==> config.mk <==
export PLATFORM = asap7
export DESIGN_NAME = inst_queue_n
export DESIGN_NICKNAME = d
export VERILOG_FILES = /design/src/rtl/inst_queue_n.sv
export SDC_FILE = /design/constraint.sdc
export NUM_CORES = 1
export LEC_CHECK = 0
export BUFFER_PORTS_ARGS = -buffer_cell BUFx2_ASAP7_75t_R
export CORE_MARGIN = 1.2
export CORE_UTILIZATION = 50
export CORNER = BC
export DETAILED_ROUTE_END_ITERATION = 16
export PLACE_DENSITY = 0.76
export SLEW_MARGIN = 0
export SYNTH_ARGS = -nofsm -noshare
export SYNTH_HDL_FRONTEND = slang
export SYNTH_SLANG_ARGS = --single-unit
==> constraint.sdc <==
# times in ps, capacitances in fF
create_clock -name clk -period 221 [get_ports clk]
set_input_delay 22.1 -clock clk [delete_from_list [all_inputs] [get_ports clk]]
set_output_delay 22.1 -clock clk [all_outputs]
set_load 1 [all_outputs]
==> src/rtl/inst_queue_n.sv <==
// In-order fetch-to-decode instruction queue: LANES {pc, instr} pairs pushed and
// presented per cycle over a DEPTH-entry circular buffer, with flush and sticky overflow.
module inst_queue_n #(
  parameter int LANES = 2,
  parameter int DEPTH = 8,
  parameter int XLEN  = 32
) (
  input  logic                         clk,
  input  logic                         reset,
  input  logic [LANES-1:0]             in_valid,
  input  logic [LANES*XLEN-1:0]        in_pc,
  input  logic [LANES*XLEN-1:0]        in_instr,
  output logic                         in_ready,
  output logic [LANES-1:0]             out_valid,
  output logic [LANES*XLEN-1:0]        out_pc,
  output logic [LANES*XLEN-1:0]        out_instr,
  input  logic [$clog2(LANES+1)-1:0]   out_take,
  input  logic                         flush,
  output logic [$clog2(DEPTH+1)-1:0]   count,
  output logic                         ovf
);

  localparam int PW = $clog2(DEPTH);
  localparam int CW = $clog2(DEPTH+1);
  localparam int TW = $clog2(LANES+1);

  logic [PW-1:0]   rd_ptr_r;
  logic [PW-1:0]   wr_ptr_r;
  logic [CW-1:0]   count_r;
  logic            ovf_r;
  logic [XLEN-1:0] pc_mem_r    [DEPTH];
  logic [XLEN-1:0] instr_mem_r [DEPTH];

  logic            in_ready_s;
  logic            run_s;
  logic [TW-1:0]   run_cnt_s;
  logic [TW-1:0]   n_push_s;
  logic [CW-1:0]   avail_s;
  logic [TW-1:0]   n_take_s;

  // Room for a full group of LANES, judged on the current occupancy only
  always_comb begin
    in_ready_s = (CW'(DEPTH) - count_r) >= CW'(LANES);
  end

  // Accepted pushes: contiguous valid lanes from lane 0, none when not ready
  always_comb begin
    run_s     = 1'b1;
    run_cnt_s = '0;
    for (int i = 0; i < LANES; i++) begin
      if (run_s && in_valid[i]) begin
        run_cnt_s = run_cnt_s + TW'(1);
      end else begin
        run_s = 1'b0;
      end
    end
    if (in_ready_s) begin
      n_push_s = run_cnt_s;
    end else begin
      n_push_s = '0;
    end
  end

  // Pops are clamped to the number of lanes currently presenting data
  always_comb begin
    if (count_r > CW'(LANES)) begin
      avail_s = CW'(LANES);
    end else begin
      avail_s = count_r;
    end
    if (CW'(out_take) < avail_s) begin
      n_take_s = out_take;
    end else begin
      n_take_s = TW'(avail_s);
    end
  end

  // Show-ahead view of the LANES oldest entries
  always_comb begin
    out_valid = '0;
    out_pc    = '0;
    out_instr = '0;
    for (int i = 0; i < LANES; i++) begin
      out_valid[i]               = count_r > CW'(i);
      out_pc[i*XLEN +: XLEN]     = pc_mem_r[rd_ptr_r + PW'(i)];
      out_instr[i*XLEN +: XLEN]  = instr_mem_r[rd_ptr_r + PW'(i)];
    end
  end

  // Pointer, occupancy and sticky overflow state
  always_ff @(posedge clk or posedge reset) begin
    if (reset) begin
      rd_ptr_r <= '0;
      wr_ptr_r <= '0;
      count_r  <= '0;
      ovf_r    <= 1'b0;
    end else if (flush) begin
      rd_ptr_r <= '0;
      wr_ptr_r <= '0;
      count_r  <= '0;
      ovf_r    <= 1'b0;
    end else begin
      rd_ptr_r <= rd_ptr_r + PW'(n_take_s);
      wr_ptr_r <= wr_ptr_r + PW'(n_push_s);
      count_r  <= count_r + CW'(n_push_s) - CW'(n_take_s);
      if (in_valid[0] && !in_ready_s) begin
        ovf_r <= 1'b1;
      end
    end
  end

  // Entry storage; contents need no reset because occupancy gates visibility
  always_ff @(posedge clk) begin
    for (int i = 0; i < LANES; i++) begin
      if (!flush && (TW'(i) < n_push_s)) begin
        pc_mem_r[wr_ptr_r + PW'(i)]    <= in_pc[i*XLEN +: XLEN];
        instr_mem_r[wr_ptr_r + PW'(i)] <= in_instr[i*XLEN +: XLEN];
      end
    end
  end

  assign in_ready = in_ready_s;
  assign count    = count_r;
  assign ovf      = ovf_r;

endmodule
* Yosys cells after proc, flatten, opt, wreduce, memory -nomap -nowiden
Memory sizes are Yosys's and may differ from the RTL's. Cells that the tools add are included.
Word-level totals: output and inout bits 136, memory bits (writable) 512, logic and storage cells 43, memories kept 2, input port bits 135, flip-flop bits (word level) 11
Memory list:
- instr_mem_r | words 8, bits a word 32, read ports 2, clocked after memory_dff 0, write ports 2, RTL line 32 | logic [XLEN-1:0] instr_mem_r [DEPTH];
- pc_mem_r | words 8, bits a word 32, read ports 2, clocked after memory_dff 0, write ports 2, RTL line 31 | logic [XLEN-1:0] pc_mem_r [DEPTH];
Operators by class: $add $sub $neg 8, reductions and logical operators 7, $lt $le $gt $ge 7, mux-type cells 15
Operators with widths (count):
- > comparator 4 x 1 -> 1 bit, second input constant | 2
- two-way mux 1 bit | 8
- two-way mux 4 bit | 2
- adder 3 x 1 -> 3 bit, second input constant | 2
- adder 3 x 2 -> 3 bit | 2
- two-way mux 2 bit | 3
- two-way mux 3 bit | 2
- adder 4 x 2 -> 4 bit | 1
- >= comparator 4 x 2 -> 1 bit, second input constant | 1
- > comparator 4 x 2 -> 1 bit, second input constant | 1
- logical AND 1 bit | 4
- < comparator 1 x 2 -> 1 bit, first input constant | 2
- < comparator 2 x 4 -> 1 bit | 1
- subtractor 4 x 2 -> 4 bit | 1
- subtractor 4 bit, first input constant | 1
- adder 2 x 1 -> 2 bit, second input constant | 1
- zero test 1 bit | 2
- nonzero test 2 bit | 1

* Longest topological paths before layout
Gate-level depths: netlist of run 1.
depth in word-level cells 8, depth in mapped cells 11, mapped depth without buffers 9

* Worst setup path before layout of run 1
Ideal clock, no wire load.
path type register to register, start register count_r[2] (netlist: count[2]), end memory instr_mem_r[7][25], stages on the path, launching flop included 12, period minus slack after synthesis 246.8 ps, setup slack -25.8 ps, library setup time 15.1 ps, arrival 231.7 ps, buffers on the path 4, cells stage by stage DFFASRHQNx1 BUFx6f INVx4 OR4x2 AND4x2 BUFx6f AND3x1 BUFx3 BUFx3 AND2x2 OR3x1 OA21x2
RTL lines:
- from (decl) | RTL line 29 | logic [CW-1:0] count_r;
- from (signal assigned) | RTL line 105 | count_r <= count_r + CW'(n_push_s) - CW'(n_take_s);
- to (decl) | RTL line 32

* Worst setup path in the final report of run 1
start register rd_ptr_r[1], end output port out_instr[23]
Between the ends: cells in the longest elaborated chain, start to end 1
Ends and longest elaborated chain:
- from (decl) | RTL line 27 | logic [PW-1:0] rd_ptr_r;
- from (signal assigned) | RTL line 103 | rd_ptr_r <= rd_ptr_r + PW'(n_take_s);
- memory (8 x 32 bit)
- to (decl) | RTL line 16 | output logic [LANES*XLEN-1:0] out_instr,
No other way between the ends.

==> summary.md, run 1 <==
| Metric | Value |
|---|---|
| Outcome | complete, but fails checks |
| Violated checks | negative setup slack |
| Leakage | roughly 370 nW |
| HPWL Detailed | 8.969 mm |
| Cells on worst reg2reg path | 7 |
| Filler cells | approximately 4,500 |
| Die height | between 30 and 40 um |
| Cell depth of the worst hold path | 5 |
| Top cell by count, worst path | BUFx6f |
| Total CTS buffers | 29 |
| Largest net degree at the start of global routing | 56 |
| Finished Core Util | approximately three fifths |
| Final Hold Viols | 0 |
| WL M3 | 6.879 mm |
| Worst Path Required | 199 ps |
| Worst slew pin tran | between 80 and 90 ps |
| M4 WL | 2.427 mm |
| Max FO, Critical Path | 16 |
| Overall global routing resource usage | 14.97% |
| Site row count | approximately 110 |
| PnR Total Power | around 25 mW |
| Synthesized flop and latch total | 523 |
| Final non-filler cell total | about 4,800 |
| Hold Path Origin | in_instr[30] |
| Max Freq | around 3.2 GHz |
| WP data arrival | 293 ps |
| Avg Inst Size Synth | approximately 0.12 um2 |
| Reg2reg start | count[0]$_DFF_PP0_ |
| CP Cell Sequence | BUFx6f, BUFx12f, BUFx6f, OR2x2, OA211x2, AOI211x1, AO21x1, BUFx2 |
| Rel. slew slack | between 70% and 80% |
| TritonCTS clock tree | built |
| Peak supply drop | roughly 0.016 V |
| Initial Utilization | 50.63% |
| CTS root buf | BUFx8 |
| Initial DRC Count | between 1,500 and 2,000 |
| Hold Path Class | in -> reg |
| Routed Antenna Nets | 0 |
| Most common cell after layout, fill and taps aside | BUFx2 |
| Post-Place Cells | 4,259 |
| Crit-path max cell delay | 47 ps |
| Final Skew | roughly 11 ps |
| Max cap viols | 0 |
| Worst Setup Slack, final | -94.07 ps |
| Syn Inst Count | 3,772 |
| Internal Power | ~16 mW |
| Most frequent cells in the layout | BUFx2 (722), NOR2x1 (533), DFFHQNx1 (512) |
| Power per cell area | about 45,000 mW/mm2 |
| DR pass1 iterations | 6 |
| Tcrit/Tclk final | 142.6% |
| Antenna Cells | 0 |
| Setup TNS | -28,950 ps |
| Clock network power share | a little under an eighth |
| Total core area | roughly 920 um2 |
| Syn-to-layout area delta | 18.78% |
| Kind of end point of the critical path | primary output |
| Synth async-reset ratio | under 10% |
| DRC Markers | 0 |
| Vias in the first global route | ~36,000 |
| Max Transition Viols Final | 0 |
| NetSw | between 8 and 9 mW |
| Via Count | 40,900 |
| Share of post-route cells with drive strength above 1 | 44.69% |
| CP startpoint kind | register |
| Yosys warning count | 1 |
| Die ar. | roughly 0.0011 mm2 |
| Total Wirelength | approximately 14 mm |
| Hold EP | instr_mem_r[5][30]$_DFFE_PP_ |
| Drt via density | between 8 and 9 |
| Nets | 4,659 |
| Seq/Total Area, Yosys | 32.86% |
| Crit-path slowest cell | DFFASRHQNx1 |
| Clock tree buffer depth | 3 |
| Ports | between 200 and 300 |
| Combinational Power Share | 55.6% |
| Setup-failing EPs final | 650 |
| Global placer's final weighted congestion | between 0.5 and 0.6 |
| H-Tree Depth | 1 |
| Unrepaired setup endpoints after global routing | yes |
| Synthesized cell area | ~470 um2 |
| Die W | 32.96 um |
| Yosys cell types | 40 |
| First-pass GRT wire length | approximately 21 mm |
| CTS Sinks | around 520 |
| M2 wire length | 4.414 mm |
| Routed WL per cell | between 2 and 3 um |
| Net Sw Frac | a little over a third |
| R2r endpoint | instr_mem_r[2][19]$_DFFE_PP_ |
| CTS clk-pin slew, worst paths | 17 ps |
| Crit path kind | reg -> out |
| Tmin final | about 320 ps |
| Flop pwr share | about a third |
| Flop-to-flop setup slack | -48 ps |
| Worst skew pair latency | just over 80 ps |
| Ys flop type | DFFHQNx1 |
| Remaining Overflow, GRT | 0 |
| Hold Worst Slack | a little under 4 ps |
| PortBufs | 270 |
registers in the layout (all words and copies together), names as in the netlist:
| name | count |
|---|---|
| instr_mem_r | 256 |
| pc_mem_r | 256 |
| count | 4 |
| rd_ptr_r | 3 |
| wr_ptr_r | 3 |
| ovf | 1 |
synth_stat cells (all sizes together) (90+ instances only):
| master | instances | share of area, % |
|---|---|---|
| INV | 231 | 2.2 |
| NOR2 | 534 | 10 |
| OA21 | 274 | 6.0 |
| OR3 | 279 | 5.2 |
| AO21 | 249 | 4.7 |
| AO221 | 296 | 9.2 |
| DFFHQN | 512 | 32 |
| AND2 | 245 | 4.6 |
| OR2 | 90 | 1.7 |
| BUF | 359 | 6.8 |
| NAND2 | 225 | 4.2 |
| OA211 | 256 | 6.4 |
cell families after synthesis:
group | Yosys count | share of synthesized area (%)
AND/OR/NAND/NOR | 1399 | 26.28
AO/OA/AOI/OAI | 1246 | 31.41
buffers and inverters | 590 | 8.993
flip-flops | 523 | 32.86
XOR/XNOR | 11 | 0.3777
adder cells (fa/ha/maj) | 2 | 0.07179
other | 1 | 0.009364
routing by layer:
layer | vias up | global-route usage [%]
M7 | - | 0.01539
M6 | 4 | 0
M2 | 21480 | 35.04
M5 | 8 | 2.652
M3 | 4186 | 31.50
M1 | 14800 | -
M4 | 420 | 3.316
worst max-delay path, delay by kind of cell (launching register included):
family                 cells  cell delay, ps
buffers and inverters      4              77
AOI/OAI and AO/OA          3              51
DFF                        1              47
and+or+nand+nor            1              19
how the worst max path moves through the flow:
stage	depth (start not counted)	end	start	slack [ps]
5_1_grt	8	out_pc[50]	rd_ptr_r[1]$_DFF_PP0_	-99
2_1_floorplan	10	count[2]$_DFF_PP0_	count[2]$_DFF_PP0_	-21
3_3_place_gp	8	pc_mem_r[2][3]$_DFFE_PP_	count[0]$_DFF_PP0_	-39
4_1_cts	7	out_instr[16]	rd_ptr_r[1]$_DFF_PP0_	-91
3_5_place_dp	8	pc_mem_r[2][3]$_DFFE_PP_	count[0]$_DFF_PP0_	-39
6_report	8	out_instr[23]	rd_ptr_r[1]$_DFF_PP0_	-94
power groups by stage:
| stage | combinational, mW | sequential (mW) | clock [mW] |
|---|---|---|---|
| 2_1_floorplan | 10.2 | 8.02 | 0 |
| 3_3_place_gp | 12.8 | 8.21 | 0 |
| 3_5_place_dp | 12.9 | 8.20 | 0 |
| 4_1_cts | 13.3 | 8.09 | 2.89 |
| 5_1_grt | 14.3 | 8.19 | 3.00 |
| 6_report | 13.8 | 8.10 | 2.91 |
timing repair:
item / 4_1_cts / 5_1_grt
setup buffers: 2 / 8
endpoints found under the setup margin: 649 / 650
gates cloned: 2 / 8
pin swaps: 3 / 18
hold buffers: 494 / 0
resized for setup: 48 / 81
endpoints found under the hold margin: 534 / 0
final cells by class:
| type | count | area, um2 | area share (%) |
|---|---|---|---|
| Clock inverter | 11 | 2.187 | 0.3942 |
| Timing Repair Buffer | 1068 | 95.85 | 17.28 |
| Tap cell | 281 | 8.194 | 1.477 |
| Inverter | 231 | 10.42 | 1.879 |
| Clock buffer | 42 | 11.47 | 2.068 |
| Sequential cell | 523 | 153.5 | 27.66 |
| Timing Repair inverter | 1 | 0.05832 | 0.01051 |
| Tie cell | 11 | 0.4811 | 0.08672 |
| Multi-Input combinational cell | 2658 | 272.7 | 49.15 |
through the flow:
stage                     worst slack, ps  cell area [um2]
after floorplan                    -20.66            468.3
after global placement             -38.71            498.0
after detailed placement           -38.77            498.0
after CTS                          -91.10            549.8
after global routing               -99.16            554.8
final                              -94.07            554.8
(Power assumes the default switching activity.)
==> run 2: changes to the inputs <==
--- a/config.mk
+++ b/config.mk
@@ -11,6 +11,7 @@
 export CORNER = BC
 export DETAILED_ROUTE_END_ITERATION = 16
 export PLACE_DENSITY = 0.76
+export REMOVE_ABC_BUFFERS = 1
 export SLEW_MARGIN = 0
 export SYNTH_ARGS = -nofsm -noshare
 export SYNTH_HDL_FRONTEND = slang
==> run 2 against run 1 <==
The run still ends with negative setup slack unresolved. Combinational power is 3% lower. Flip-flop and latch count unchanged. Sequential share of layout area is 0.49 points higher. Clock skew down 0.99 ps. Utilization shrank 1.0 points. Worst hold slack worse by 2.0 ps. Non-clock buffer count decreased by 48. Final area down 1.7%. Total power shrank 2.5%. Fmax rose by 0.35%. Register-to-register slack lost 2 ps.
==> summary.md, run 2 (synthesis results as in run 1) <==
| Metric | Value |
|---|---|
| Initial Utilization | between 50% and 60% |
| Worst Path Required | a little under 200 ps |
| Max FO, Critical Path | between 50 and 60 |
| Nets | about 4,600 |
| Most common cell after layout, fill and taps aside | BUFx2 |
| Drt via density | about 8.5 |
| Total Wirelength | approximately 14 mm |
| Largest net degree at the start of global routing | 56 |
| CP startpoint kind | register |
| Post-Layout Inst Area | ~550 um2 |
| Antenna Cells | 0 |
| Setup-failing EPs final | roughly 650 |
| CTS clk-pin slew, worst paths | between 15 and 20 ps |
| Unrepaired setup endpoints after global routing | yes |
| Max cap viols | 0 |
| Outcome | complete, but fails checks |
| Crit-path max cell delay | about 47 ps |
| CTS Sinks | about 520 |
| Violated checks | negative setup slack |
| Overall global routing resource usage | between 10 and 15% |
| Remaining Overflow, GRT | 0 |
| Power per cell area | roughly 44,000 mW/mm2 |
| PortBufs | 270 |
| Kind of end point of the critical path | primary output |
| Clock tree buffer depth | 3 |
| Share of post-route cells with drive strength above 1 | 43.94% |
| Initial DRC Count | between 1,500 and 2,000 |
| CTS root buf | BUFx8 |
| DR pass1 iterations | 5 |
| Crit path kind | reg -> out |
| Final Hold Viols | 0 |
| Most frequent cells in the layout | BUFx2 (721), NOR2x1 (533), DFFHQNx1 (512) |
| M4 WL | around 2.4 mm |
| Total core area | roughly 920 um2 |
| Routed Antenna Nets | 0 |
| Routed WL per cell | 2.935 um |
| Crit-path slowest cell | DFFASRHQNx1 |
| WP data arrival | about 290 ps |
| Die W | about 33 um |
| Die ar. | 0.001087 mm2 |
| Top cell by count, worst path | BUFx6f |
| CP Cell Sequence | BUFx6f, BUFx6f, BUFx12f, OR2x2, OA211x2, AOI211x1, AO21x1, BUFx2 |
| Worst skew pair latency | a little under 80 ps |
| Site row count | approximately 110 |
| WL M3 | ~6.7 mm |
| Worst path top cell family by delay | buffers and inverters |
| Hold Path Class | in -> reg |
| Hold Worst Slack | approximately 1.9 ps |
| Tcrit/Tclk final | 142.1% |
| Post-Place Worst Slack | -38.21 ps |
| Vias in the first global route | 35,710 |
| Rel. slew slack | between 70% and 80% |
| Via Count | roughly 40,000 |
| Worst Setup Slack, final | -92.98 ps |
| TritonCTS clock tree | built |
| Leakage | between 300 and 400 nW |
| Max Transition Viols Final | 0 |
| Peak supply drop | 0.01532 V |
| Max Freq | ~3.2 GHz |
| HPWL Detailed | approximately 9 mm |
| Syn-to-layout area delta | 16.73% |
| M2 wire length | 4.453 mm |
| DP Area | between 400 and 500 um2 |
| Ports | 271 |
| Global placer's final weighted congestion | around 0.6 |
| Total CTS buffers | 28 |
| First-pass GRT wire length | 20.52 mm |
| Filler cells | roughly 4,600 |
| Die height | about 33 um |
| Final Skew | slightly above 10 ps |
| PnR Total Power | between 20 and 25 mW |
| Worst slew pin tran | between 80 and 90 ps |
| H-Tree Depth | 1 |
| DRC Markers | 0 |
| Worst path bufs/invs | 4 |
| Tmin final | about 310 ps |
## run 2: cell types whose count changed in the layout (fill, tap and decap cells not counted), sizes merged
cell,previous run,this run
CKINVDC,5,0
INV,238,241
BUF,1110,1060
## run 2: worst min-delay path, stage by stage
cell and delay [ps]:
BUFx2 10, BUFx2 12, BUFx2 12, BUFx2 19
OA21x2 19
## run 2: power by group
part	total (mW)	internal [mW]	switching [mW]
registers	8.11	6.49	1.62
clock network	2.71	1.36	1.36
logic	13.4	7.71	5.66
total	24.2	15.6	8.63
## run 2: final cells by class
class	count	area [um2]	area share, %
clock buffer	40	10.44	1.915
inverter	231	10.40	1.907
tie	11	0.4811	0.08824
tap	281	8.194	1.503
timing repair buffer	1020	89.24	16.37
sequential	523	153.5	28.15
multi-input combinational	2658	272.1	49.90
clock inverter	10	0.9331	0.1711
## run 2: through the flow
stage               TNS (ps)  std cells  utilization, %
CTS                   -24340       4770           58.93
detailed placement    -14581       4256           53.85
global route          -31501       4774           59.10
floorplan            -524049       3423               -
global placement      -13459       4256           53.85
finish                -28518       4774           59.10
## run 2: per-layer routing
| layer | track usage [%] | up-vias | share of wire [%] |
|---|---|---|---|
| M1 | - | 14700 | - |
| M2 | 35.57 | 21560 | 32 |
| M3 | 30.83 | 4011 | 48 |
| M4 | 3.496 | 358 | 17 |
| M5 | 2.299 | 0 | 2.7 |
| M6 | 0 | 0 | 0 |
| M7 | 0 | - | 0 |
## run 2: worst paths after layout
| check | startpoint | endpoint | slack [ps] | cells past startpoint |
|---|---|---|---|---|
| max | rd_ptr_r[1]$_DFF_PP0_ | out_pc[19] | -93 | 8 |
| min | in_pc[59] | pc_mem_r[7][27]$_DFFE_PP_ | 2 | 5 |
| max reg2reg | count[1]$_DFF_PP0_ | pc_mem_r[7][27]$_DFFE_PP_ | -50 | 8 |
| min reg2reg | pc_mem_r[0][6]$_DFFE_PP_ | pc_mem_r[0][6]$_DFFE_PP_ | 47 | 2 |
| max in group asynchronous | reset | wr_ptr_r[2]$_DFF_PP0_ | 194 | 7 |
| min in group asynchronous | reset | ovf$_DFFE_PP0P_ | 7 | 7 |
## run 2: timing repair
item / 4_1_cts / 5_1_grt
pin swaps: 1 / 12
endpoints found under the hold margin: 534 / 1
hold buffers: 463 / 1
gates resized for setup: 41 / 20
setup endpoints to repair: 649 / 650
gates cloned: 1 / 0
setup buffers: 0 / 3
==> run 3: changes to the inputs <==
--- a/config.mk
+++ b/config.mk
@@ -6,11 +6,11 @@
 export NUM_CORES = 1
 export LEC_CHECK = 0
 export BUFFER_PORTS_ARGS = -buffer_cell BUFx2_ASAP7_75t_R
-export CORE_MARGIN = 1.2
+export CORE_MARGIN = 0.5
 export CORE_UTILIZATION = 50
 export CORNER = BC
 export DETAILED_ROUTE_END_ITERATION = 16
-export PLACE_DENSITY = 0.76
+export PLACE_DENSITY = 0.73
 export REMOVE_ABC_BUFFERS = 1
 export SLEW_MARGIN = 0
 export SYNTH_ARGS = -nofsm -noshare
==> constraint.sdc (replaced) <==
# times in ps, capacitances in fF
create_clock -name clk -period 380 [get_ports clk]
set_input_delay 38 -clock clk [delete_from_list [all_inputs] [get_ports clk]]
set_output_delay 38 -clock clk [all_outputs]
set_load 1 [all_outputs]
==> run 3 against run 2 <==
The flow still finishes with violations (negative setup slack). Flip-flop and latch count stayed put. Clock power shrank 41%. Critical path depth is 3 lower. Utilization fell by 3.9 points. Combinational power shrank 45%. Sequential power down 42%. Worst setup slack better by 90 ps. Critical endpoint is now out_instr[38]. Largest power group unchanged.
==> summary.md, run 3 (synthesis results as in run 1) <==
| Metric | Value |
|---|---|
| Die height | roughly 32 um |
| HPWL Detailed | around 7.6 mm |
| Via Count | 39,170 |
| Post-Place Cells | 4,064 |
| Final Skew | just under 9 ps |
| Hold Worst Slack | around 5.4 ps |
| Tmin final | 383.2 ps |
| M4 WL | approximately 2.2 mm |
| WL M3 | ~6.5 mm |
| Outcome | complete, but fails checks |
| Filler cells | approximately 4,900 |
| Overall global routing resource usage | 15.67% |
| Max FO, Critical Path | just under 100 |
| Site row count | 113 |
| Final Hold Viols | 0 |
| CTS clk-pin slew, worst paths | 14 ps |
| DR pass1 iterations | 4 |
| Worst slew pin tran | approximately 190 ps |
| Max Freq | approximately 2.6 GHz |
| Most frequent cells in the layout | BUFx2 (627), NOR2x1 (533), DFFHQNx1 (512) |
| Worst Setup Slack, final | -3.180 ps |
| Clock tree buffer depth | 3 |
| Ports | 271 |
| H-Tree Depth | 1 |
| PortBufs | 270 |
| Drt via density | around 8.8 |
| Total CTS buffers | 29 |
| Tcrit/Tclk final | 100.8% |
| TritonCTS clock tree | built |
| CTS root buf | BUFx8 |
| Nets | roughly 4,300 |
| Worst skew pair latency | slightly below 80 ps |
| Total core area | slightly above 900 um2 |
| Hold Path Class | in -> reg |
| Remaining Overflow, GRT | 0 |
| Power per cell area | between 20,000 and 30,000 mW/mm2 |
| Max cap viols | 0 |
| Violated checks | negative setup slack |
| WP data arrival | 345 ps |
| Die ar. | 996.3 um2 |
| Die W | around 32 um |
| Routed WL per cell | 3.032 um |
| Total Wirelength | 13.57 mm |
| Largest net degree at the start of global routing | roughly 190 |
| Crit path kind | reg -> out |
| Worst Path Required | about 340 ps |
| Final non-filler cell total | around 4,500 |
| CTS Sinks | between 500 and 600 |
| Global placer's final weighted congestion | 0.5687 |
| Setup-failing EPs final | 16 |
| Initial Utilization | 50.18% |
| Max Transition Viols Final | 0 |
| Routed Antenna Nets | 0 |
| Initial DRC Count | roughly 1,400 |
| Antenna Cells | 0 |
| Rel. slew slack | between 40% and 50% |
| M2 wire length | about 4.7 mm |
| First-pass GRT wire length | between 15 and 20 mm |
| Leakage | 326.3 nW |
| Vias in the first global route | approximately 34,000 |
| DRC Markers | 0 |
| CP startpoint kind | register |
| Most common cell after layout, fill and taps aside | BUFx2 |
| Peak supply drop | roughly 0.0086 V |
| Syn-to-layout area delta | 10.00% |
| Share of post-route cells with drive strength above 1 | 39.89% |
| Unrepaired setup endpoints after global routing | no |
| Kind of end point of the critical path | primary output |
[run 3: cell count changes in the layout (fill, tap and decap cells not counted), moves of 3 or more]
cell / delta
INVx6: -3
NAND2x1: -3
NAND2x2: +3
BUFx12f: -15
BUFx4f: -3
BUFx3: -110
BUFx10: -5
BUFx6f: -72
BUFx2: -94
[run 3: worst paths after layout]
check | from | end | slack, ps | cells after the start
setup / recovery | rd_ptr_r[2]$_DFF_PP0_ | out_instr[38] | -3 | 5
hold / removal | in_instr[52] | instr_mem_r[3][20]$_DFFE_PP_ | 5 | 4
setup reg to reg | count[2]$_DFF_PP0_ | instr_mem_r[3][28]$_DFFE_PP_ | 36 | 7
hold reg to reg | pc_mem_r[0][5]$_DFFE_PP_ | pc_mem_r[0][5]$_DFFE_PP_ | 47 | 2
max in group asynchronous | reset | rd_ptr_r[1]$_DFF_PP0_ | 350 | 6
min in group asynchronous | reset | ovf$_DFFE_PP0P_ | 11 | 6
[run 3: worst max-delay path: stages (launching register included)]
cell and delay, ps:
DFFASRHQNx1 53, BUFx6f 29, XNOR2x2 71, OR3x1 34, OA21x2 13, BUFx2 14
[run 3: what timing repair did]
item	in CTS	in global routing
endpoints found under the setup margin	2	48
gates cloned	0	1
endpoints found under the hold margin	534	2
gates resized for setup	1	3
pin swaps	0	11
setup buffers	3	2
hold buffers	351	2
[run 3: cell type report]
cell class                      count  area (um2)  area share, %
Tie cell                           11      0.4811        0.09364
Inverter                          231       10.35          2.015
Timing Repair Buffer              717       57.02          11.10
Multi-Input combinational cell   2658       272.2          52.98
Tap cell                          283       8.252          1.606
Clock buffer                       47       11.36          2.210
Sequential cell                   523       153.5          29.87
Clock inverter                      5      0.6707         0.1305
[run 3: metal layers]
layer / up-vias / share of wire (%) / GRT usage (%)
M5: 4 / 1.9 / 1.767
M4: 317 / 16 / 3.650
M3: 3680 / 48 / 31.88
M6: 0 / 0.022 / 0
M2: 21070 / 34 / 38.80
M7: - / 0 / 0
M1: 14100 / - / -
[run 3: power breakdown]
group	switching (mW)	total [mW]	internal [mW]
Sequential	0.938	4.71	3.78
Clock	0.778	1.61	0.834
Combinational	3.19	7.37	4.17
[run 3: stage by stage]
step | instance area (um2) | total power [mW] | TNS, ps | worst slack (ps) | util [%]
2_1_floorplan | 435.8 | 10.06 | -424131 | -3209 | -
3_3_place_gp | 475.0 | 11.84 | 0 | 52.71 | 51.03
3_5_place_dp | 475.0 | 11.88 | 0 | 48.31 | 51.03
4_1_cts | 512.9 | 13.59 | 0 | 4.399 | 55.10
5_1_grt | 513.8 | 14.07 | 0 | 0.1308 | 55.20
6_report | 513.8 | 13.69 | -36.71 | -3.180 | 55.20
